### config.mk
export PLATFORM = asap7
export DESIGN_NAME = logic_result_stage
export DESIGN_NICKNAME = d
export VERILOG_FILES = /design/src/rtl/alu_pkg.sv /design/src/rtl/alu_flag_gen.sv /design/src/rtl/logic_result_stage.sv
export SDC_FILE = /design/constraint.sdc
export NUM_CORES = 1
export LEC_CHECK = 0
export BUFFER_PORTS_ARGS = -buffer_cell BUFx2_ASAP7_75t_R
export CORE_MARGIN = 0.5
export CORE_UTILIZATION = 50
export CORNER = TC
export DETAILED_ROUTE_END_ITERATION = 8
export PLACE_DENSITY = 0.82
export SLEW_MARGIN = 15
export SYNTH_ARGS = -nofsm -noshare
export SYNTH_HDL_FRONTEND = slang
export SYNTH_SLANG_ARGS = --single-unit
### constraint.sdc
# times in ps, capacitances in fF
create_clock -name clk -period 220 [get_ports clk]
set_input_delay 44 -clock clk [delete_from_list [all_inputs] [get_ports clk]]
set_output_delay 44 -clock clk [all_outputs]
set_load 5 [all_outputs]
### src/rtl/alu_pkg.sv
// -----------------------------------------------------------------------------
// alu_pkg
// Shared ALU types: logical-unit opcodes, result-stage state encoding and the
// packed flag bundle produced for each captured result.
// -----------------------------------------------------------------------------
package alu_pkg;

    // Opcode encoding shared with the combinational logical unit.
    typedef enum logic [1:0] {
        OP_AND = 2'b00,
        OP_OR  = 2'b01,
        OP_XOR = 2'b10,
        OP_NOR = 2'b11
    } alu_op_e;

    // Occupancy of the result stage: no entry, main only, main plus skid.
    typedef enum logic [1:0] {
        EMPTY = 2'b00,
        ONE   = 2'b01,
        FULL  = 2'b10
    } stage_state_e;

    typedef struct packed {
        logic zero;
        logic neg;
        logic parity;
    } alu_flags_t;

endpackage

### src/rtl/alu_flag_gen.sv
// -----------------------------------------------------------------------------
// alu_flag_gen
// Combinational flag generator for a logical-unit result.
// Ports:
//   result  in  N            result word
//   flags   out alu_flags_t  {zero, neg (MSB), parity (XOR-reduction)}
// -----------------------------------------------------------------------------
module alu_flag_gen
    import alu_pkg::*;
#(
    parameter int unsigned N = 32
) (
    input  logic [N-1:0] result,
    output alu_flags_t   flags
);

    always_comb begin
        flags.zero   = (result == '0);
        flags.neg    = result[N-1];
        flags.parity = ^result;
    end

endmodule

### src/rtl/logic_result_stage.sv
// -----------------------------------------------------------------------------
// logic_result_stage
// Registered output stage behind the logical unit. Captures result, opcode and
// destination index (plus flags) into a 2-entry skid buffer and presents the
// head entry to writeback over valid/ready. in_ready is decoded from the state
// register only, so there is no combinational path from out_ready.
// Configuration macro: ALU_FLAGS_EN -- when defined, flags are generated at
// capture and stored; when undefined, out_zero/out_neg/out_parity are tied 0.
// Ports:
//   clk, reset_n                    clock, async active-low reset
//   in_valid/in_ready               upstream handshake
//   in_result, in_op, in_rd         incoming result, opcode, dest index
//   out_valid/out_ready             writeback handshake
//   out_result, out_op, out_rd      head entry fields
//   out_zero, out_neg, out_parity   head entry flags
// -----------------------------------------------------------------------------
module logic_result_stage
    import alu_pkg::*;
#(
    parameter int unsigned N  = 32,
    parameter int unsigned RW = 5
) (
    input  logic          clk,
    input  logic          reset_n,
    input  logic          in_valid,
    output logic          in_ready,
    input  logic [N-1:0]  in_result,
    input  logic [1:0]    in_op,
    input  logic [RW-1:0] in_rd,
    output logic          out_valid,
    input  logic          out_ready,
    output logic [N-1:0]  out_result,
    output logic [1:0]    out_op,
    output logic [RW-1:0] out_rd,
    output logic          out_zero,
    output logic          out_neg,
    output logic          out_parity
);

    stage_state_e state_q, state_d;

    logic [N-1:0]  main_result_q, skid_result_q;
    logic [1:0]    main_op_q, skid_op_q;
    logic [RW-1:0] main_rd_q, skid_rd_q;

    logic accept, drain;
    logic load_main_in, load_main_skid, load_skid;

    assign in_ready  = (state_q != FULL);
    assign out_valid = (state_q != EMPTY);
    assign accept    = in_valid & in_ready;
    assign drain     = out_valid & out_ready;

    always_comb begin
        state_d        = state_q;
        load_main_in   = 1'b0;
        load_main_skid = 1'b0;
        load_skid      = 1'b0;
        unique case (state_q)
            EMPTY: begin
                if (accept) begin
                    state_d      = ONE;
                    load_main_in = 1'b1;
                end
            end
            ONE: begin
                if (accept && drain) begin
                    load_main_in = 1'b1;
                end else if (accept) begin
                    state_d   = FULL;
                    load_skid = 1'b1;
                end else if (drain) begin
                    state_d = EMPTY;
                end
            end
            FULL: begin
                // in_ready is low here, so only a drain can change anything.
                if (drain) begin
                    state_d        = ONE;
                    load_main_skid = 1'b1;
                end
            end
            default: state_d = EMPTY;
        endcase
    end

    always_ff @(posedge clk or negedge reset_n) begin
        if (!reset_n) begin
            state_q       <= EMPTY;
            main_result_q <= '0;
            main_op_q     <= '0;
            main_rd_q     <= '0;
            skid_result_q <= '0;
            skid_op_q     <= '0;
            skid_rd_q     <= '0;
        end else begin
            state_q <= state_d;
            if (load_main_in) begin
                main_result_q <= in_result;
                main_op_q     <= in_op;
                main_rd_q     <= in_rd;
            end else if (load_main_skid) begin
                main_result_q <= skid_result_q;
                main_op_q     <= skid_op_q;
                main_rd_q     <= skid_rd_q;
            end
            if (load_skid) begin
                skid_result_q <= in_result;
                skid_op_q     <= in_op;
                skid_rd_q     <= in_rd;
            end
        end
    end

    assign out_result = main_result_q;
    assign out_op     = main_op_q;
    assign out_rd     = main_rd_q;

`ifdef ALU_FLAGS_EN
    alu_flags_t in_flags, main_flags_q, skid_flags_q;

    alu_flag_gen #(
        .N(N)
    ) u_flag_gen (
        .result(in_result),
        .flags (in_flags)
    );

    // Flags travel with their entry; never recomputed from output registers.
    always_ff @(posedge clk or negedge reset_n) begin
        if (!reset_n) begin
            main_flags_q <= '0;
            skid_flags_q <= '0;
        end else begin
            if (load_main_in) begin
                main_flags_q <= in_flags;
            end else if (load_main_skid) begin
                main_flags_q <= skid_flags_q;
            end
            if (load_skid) begin
                skid_flags_q <= in_flags;
            end
        end
    end

    assign out_zero   = main_flags_q.zero;
    assign out_neg    = main_flags_q.neg;
    assign out_parity = main_flags_q.parity;
`else
    assign out_zero   = 1'b0;
    assign out_neg    = 1'b0;
    assign out_parity = 1'b0;
`endif

endmodule

==> metrics.yaml, run 1 <==
outcome: "complete, but fails checks"
violations: "negative setup slack"
grt_pass1_wl_microns: 1940
worstPathCellList: "BUFx3 -> INVx2 -> BUFx6f -> NAND2x2 -> BUFx6f"
p_leak_nw: 55.5
cts_buffers: 9
critical_path_class: "reg -> out"
worst-endpoint-arrival_ps: 224
yosys-top-cells-area: "DFFASRHQNx1 54%, OA222x2 11%, NAND2x1 6.5%"
post-route-period-util_pct: 122
maxCapViolCount: 0
crit_cells: 5
layout_setup_ws_ps: -47.5
firstDrtPassIters: 4
synth_area_leader_cell: "DFFASRHQNx1"
portBuffers: 83
fmax_ghz: 3.74
m4_usage_pct: 2.75
finalNonFillerCells: 698
clkLatencyLatePin_ps: 65
rsz0062_at_grt: "true"
pre_cts_ws_ps: -3.11
dpl_cell_area_sq_um: 67.9
peakVddDrop_mv: 9.11
worstPathMaxFanout: 4
die_area_sq_um: 135
grt_overflow: 0
ys.warnings.count: 1
min_path_cells: 4
vias: 4640
setup_viol: 40
path_clk_slew_ps: 38
powerDensity_nw_per_um2: 22100
synth_area_sq_um: 56.4
use_m3_pct: 22.1
synth_cell_types: 24
hold_class: "in -> reg"
finalCriticalPeriod_ps: 268
n_antenna_cell: 0
track_usage_pct: 11.2
drc_errors: 0
grt_use_m2_pct: 26.2
startpoint_type: "register"
grt_max_degree: 81
relSlewSlack_pct: 51.4
cp_top_family: "buffers and inverters"
seq_area_sq_um: 30.3
initial_core_util_pct: 50.6
core-area_sq_um: 111
critPathMaxStageDelay_ps: 66
wl_microns: 1300
worst_pin_slew_ps: 155
finalWeightedCongestion: 0.546
dp_hpwl_microns: 776
std_cell_rows: 39
r2r_slack_ps: -26
syn_inst: 367
postRouteAntennaNets: 0
cpMaxStageDelayCell: "DFFASRHQNx1"
hold_viol: 0
cts_buffer_depth: 2
path_buf_inv: 4
avgSynthCellArea_sq_um: 0.154
drv_slew: 0
htree_levels: 3
ff2ff_path_depth: 5
stdcell_area_sq_um: 77.8
place_inst: 602
async_flop_share_pct: 100
multi_input_area_sq_um: 19.2
nFillCells: 501
seq_area_frac_synth_pct: 53.7
root_buffer: "BUFx2"
wl_per_cell_microns: 1.87
end_kind: "output port"
die_w_microns: 11.6
cts_tree: "done"
gr-max-usage-layer: "M2"
first_global_vias: 4043
synth_flop_cell: "DFFASRHQNx1"
fin_tns_setup_ps: -912
via_per_inst: 6.65
num-nets-final: 659
die_height_microns: 11.6
syn2layout_area_growth_pct: 37.9
drtIter0Drc: 91
drive_gt1_share_pct: 41.0
critPathRequiredTime_ps: 176
ys_ff_latch: 80
synth_top_area_share_pct: 53.7
io_pins: 87
cts_sinks: 80
crit_top_cell: "BUFx6f"
clock_skew_ps: 6.23
[layer usage]
layer	share of wire [%]	routed length [microns]
M5	4.1	53
M2	31	410
M3	51	661
M4	14	179
M6	0	0
M7	0	0
[kinds of logic (layout without fill, tap and decap cells)]
family / after synthesis / count (layout) / share of synthesized area, %
buffers and inverters: 112 / 284 / 12.3
other: 2 / 83 / 0.155
AND/OR/NAND/NOR: 86 / 86 / 13.8
AO/OA/AOI/OAI: 87 / 87 / 20.0
flip-flops: 80 / 80 / 53.7
[synthesized netlist by cell type (all sizes together) (2+ instances only)]
library cell and number:
NAND2 43, AOI21 2, AO22 2, AND2 2, AND3 39, BUF 33
OAI22 2, OAI21 2, AO32 2, DFFASRHQN 80, AO21 38, OA21 2
OA222 37, INV 79
[state kept, by name, summed over array words and instances, names as in the netlist]
register       cells
out_op             2
skid_op_q          2
skid_rd_q          5
out_rd             5
state_q            2
skid_result_q     32
out_result        32
[report_power, final]
group | switching, mW | total, mW | internal (mW)
registers | 0.0827 | 0.690 | 0.607
clock network | 0.140 | 0.255 | 0.116
logic | 0.398 | 0.777 | 0.380
[cells in the final DEF, fill, tap and decap left out, types with 4 or more instances in the layout]
master       instances
AND3x1              39
AO21x1              38
BUFx2               93
BUFx3               78
BUFx4f               4
BUFx6f              19
DFFASRHQNx1         80
INVx1               77
NAND2x1             40
OA222x2             37
TIEHIx1             80
[worst register-to-register path: stages (launching register included)]
cell         delay, ps
DFFASRHQNx1         66
BUFx3               22
AND2x4              29
AO22x2              48
BUFx6f              29
OA222x2             36
[through the flow]
| step | hold slack [ps] | utilization, % | power [mW] |
|---|---|---|---|
| finish | 9.49 | 69.8 | 1.72 |
| detailed placement | 57.9 | 60.9 | 1.33 |
| global placement | 58.6 | 60.9 | 1.32 |
| floorplan | 22.8 | - | 1.19 |
| global route | 5.88 | 69.8 | 1.77 |
| CTS | 0.766 | 65.6 | 1.62 |
[layout make-up]
type,instances,area share (%)
clock inverters,1,0.112
multi-input cells,173,24.7
flip-flops and latches,80,39.0
tie cells,83,4.66
repair buffers,190,22.2
inverters,79,4.48
well taps,78,2.92
clock buffers,14,1.91
[final timing paths]
| check | from | to |
|---|---|---|
| worst max-delay path | state_q[1]$_DFFE_PN0P_ | in_ready |
| worst min-delay path | in_result[7] | out_result[7]$_DFFE_PN0P_ |
| worst max register to register | state_q[1]$_DFFE_PN0P_ | out_result[6]$_DFFE_PN0P_ |
| worst min register to register | skid_result_q[8]$_DFFE_PN0P_ | skid_result_q[8]$_DFFE_PN0P_ |
| max in group asynchronous | reset_n | out_result[16]$_DFFE_PN0P_ |
| min in group asynchronous | reset_n | out_result[28]$_DFFE_PN0P_ |
[what timing repair did]
action,in CTS,in global routing
setup endpoints to repair,64,116
hold buffers,20,21
hold endpoints to repair,20,25
gates cloned,6,4
gates resized for setup,31,44
pin swaps,13,12
setup buffers,8,23
Power figures use the tool's default switching activity.
==> inputs of run 2 (changes only) <==
--- a/config.mk
+++ b/config.mk
@@ -11,7 +11,10 @@
 export CORNER = TC
 export DETAILED_ROUTE_END_ITERATION = 8
 export PLACE_DENSITY = 0.82
+export REMOVE_ABC_BUFFERS = 1
 export SLEW_MARGIN = 15
 export SYNTH_ARGS = -nofsm -noshare
 export SYNTH_HDL_FRONTEND = slang
+export SYNTH_HIERARCHICAL = 1
+export SYNTH_MINIMUM_KEEP_SIZE = 0
 export SYNTH_SLANG_ARGS = --single-unit
==> run 2 against run 1 <==
  * The run still ends with negative setup slack unresolved
  * Routed wire length is 11% higher
  * Register-to-register slack worse by 24 ps
  * Via count is 3.2% higher
  * Cell area is 3.9% higher
  * Cell count is 3.4% higher
  * Combinational power is 4.9% higher
  * Synthesized cell count stayed put
  * Maximum frequency is 0.82% lower
  * Setup slack worse by 2.2 ps
  * Count of clock-buffer cells in the layout is 3 lower
  * Sequential power hardly changed
  * Synthesized area stayed put
  * Critical path type is now reg -> reg
==> metrics.yaml, run 2 <==
outcome: "complete, but fails checks"
violations: "negative setup slack"
portBuffers: 83  # unchanged
synth_cell_types: 24  # unchanged
initial_core_util_pct: 50.6  # unchanged
die_w_microns: 11.6  # unchanged
cpMaxStageDelayCell: "DFFASRHQNx1"
synth_area_leader_cell: "DFFASRHQNx1"
final_cell_mix: "97 x BUFx2, 85 x BUFx3, 80 x DFFASRHQNx1, 80 x TIEHIx1, 78 x INVx1"
route.m4.wl_microns: 205  # +15%
hold_class: "in -> async"
drc_errors: 0  # unchanged
multi_input_area_sq_um: 19.2  # -0.30%
drive_gt1_share_pct: 42.9  # +1.9 points
root_buffer: "BUFx2"
maxCapViolCount: 0  # unchanged
layout_commonest_cell: "BUFx2"
syn_inst: 367  # unchanged
fmax_ghz: 3.71  # -0.82%
track_usage_pct: 12.4  # +1.2 points
seq_area_sq_um: 30.3  # unchanged
cts_buffers: 9  # unchanged
finalCriticalPeriod_ps: 270  # +2.22 ps
ys_ff_latch: 80  # unchanged
yosys-top-cells-area: "DFFASRHQNx1 54%, OA222x2 11%, NAND2x1 6.5%"
stdcell_area_sq_um: 80.8  # +3.9%
dp_hpwl_microns: 804  # +3.5%
grt_max_degree: 37  # -54%
htree_levels: 3  # unchanged
avgSynthCellArea_sq_um: 0.154  # unchanged
pre_cts_ws_ps: -1.38  # +1.73 ps
num-nets-final: 682  # +3.5%
crit_top_cell: "BUFx6f"
worstPathMaxFanout: 8  # +4
n_antenna_cell: 0  # unchanged
core-area_sq_um: 111  # unchanged
cts_buffer_depth: 2  # unchanged
clkLatencyLatePin_ps: 68  # +3 ps
synth_top_area_share_pct: 53.7  # unchanged
synth_flop_cell: "DFFASRHQNx1"
grt_pass1_wl_microns: 2130  # +9.6%
setup_viol: 97  # +140%
layout_setup_ws_ps: -49.8  # -2.22 ps
drv_slew: 0  # unchanged
die_height_microns: 11.6  # unchanged
wl_m2_microns: 427  # +4.1%
yosysMostFrequentCell: "DFFASRHQNx1"
cp-startpoint: "state_q[1]$_DFFE_PN0P_"
highest_layer: "M5"
wl_m3_microns: 778  # +18%
r2r_start: "state_q[1]$_DFFE_PN0P_"
first_global_vias: 4287  # +6.0%
async_flop_share_pct: 100  # unchanged
peakVddDrop_mv: 9.59  # +5.4%
p_leak_nw: 60.1  # +8.4%
worst-endpoint-arrival_ps: 319  # +96 ps
io_pins: 87  # unchanged
worstPathCellList: "BUFx3 -> AND2x4 -> BUFx6f -> NAND2x2 -> BUFx6f -> OA222x2"
ys.warnings.count: 32  # +31
die_area_sq_um: 135  # unchanged
clock_skew_ps: 7.04  # +0.805 ps
hold_viol: 0  # unchanged
dpl_cell_area_sq_um: 67.4  # -0.64%
synth_area_sq_um: 56.4  # unchanged
netlist_top_cells_count: "80 x DFFASRHQNx1, 79 x INVx1, 42 x NAND2x1"
postRouteAntennaNets: 0  # unchanged
seq_area_frac_synth_pct: 53.7  # unchanged
powerDensity_nw_per_um2: 21700  # -1.8%
end_kind: "register"
wl_microns: 1450  # +11%
critPathRequiredTime_ps: 269  # +93 ps
grt_overflow: 0  # unchanged
fin_util_pct: 72.5  # +2.7 points
cp_top_family: "flip-flops"
cts_sinks: 80  # unchanged
via_per_inst: 6.63  # -0.20%
drtIter0Drc: 140  # +54%
critPathMaxStageDelay_ps: 81  # +16 ps
startpoint_type: "register"
power.total_mw: 1.76  # +2.0%
whs_ps: 2.38  # -7.10 ps
rsz0062_at_grt: "true"
crit_cells: 6  # +1
finalWeightedCongestion: 0.534  # -2.1%
path_buf_inv: 3  # -1
critical_path_class: "reg -> reg"
ff2ff_path_depth: 6  # +1
firstDrtPassIters: 4  # unchanged
std_cell_rows: 39  # unchanged
nFillCells: 486  # -3.0%
wl_per_cell_microns: 2.01  # +7.7%
vias: 4790  # +3.2%
syn2layout_area_growth_pct: 43.2
post-route-period-util_pct: 123  # +1.0 points
relSlewSlack_pct: 78.9  # +27 points
worst_pin_slew_ps: 67.6  # -87.9 ps
path_clk_slew_ps: 46  # +8 ps
cts_tree: "done"
[run 2: cell counts after synthesis]
No cell type changed its count.
[run 2: metrics by stage]
stage / TNS, ps / std cells
floorplan: -13242 / 415
global route: -3872 / 722
finish: -3305 / 722
global placement: 0 / 599
CTS: -2664 / 690
detailed placement: -2.24 / 599
[run 2: layout make-up]
class                           instances  share of cell area (%)
Timing Repair Buffer                  213                    25.3
Clock buffer                           11                    1.28
Sequential cell                        80                    37.5
Tap cell                               78                    2.81
Clock inverter                          5                   0.577
Tie cell                               83                    4.49
Inverter                               79                    4.29
Multi-Input combinational cell        173                    23.7
[run 2: layer usage]
metal,vias to the layer above,global-route usage (%)
M1,1696,-
M2,2535,28.2
M3,493,26.2
M4,66,3.73
M5,0,2.90
M6,0,0
M7,-,0
[run 2: cells by family (layout without fill, tap and decap cells)]
kind of cell / after synthesis / after routing / share of synthesized area, %
simple gates: 86 / 86 / 13.8
other cells: 2 / 83 / 0.155
flops: 80 / 80 / 53.7
buf+inv: 112 / 308 / 12.3
compound gates: 87 / 87 / 20.0
[run 2: final timing paths]
| check | endpoint | slack (ps) |
|---|---|---|
| setup / recovery | out_result[15]$_DFFE_PN0P_ | -50 |
| hold / removal | out_result[9]$_DFFE_PN0P_ | 2 |
| setup reg to reg | out_result[15]$_DFFE_PN0P_ | -50 |
| hold reg to reg | skid_result_q[8]$_DFFE_PN0P_ | 56 |
| max in group asynchronous | skid_result_q[16]$_DFFE_PN0P_ | 176 |
| min in group clk | out_result[7]$_DFFE_PN0P_ | 7 |
[run 2: repair_timing]
action,CTS,global route
gates cloned,17,1
setup buffers,17,34
setup endpoints to repair,94,120
hold buffers,42,2
endpoints found under the hold margin,58,2
pin swaps,60,34
resized for setup,81,38
[run 2: worst min-delay path: stages]
cell	delay, ps
BUFx2	13
BUFx2	22
BUFx6f	31
[run 2: where the power goes]
group	switching [mW]	total, mW	internal (mW)
logic	0.410	0.815	0.405
clock network	0.163	0.251	0.0874
registers	0.0859	0.692	0.606
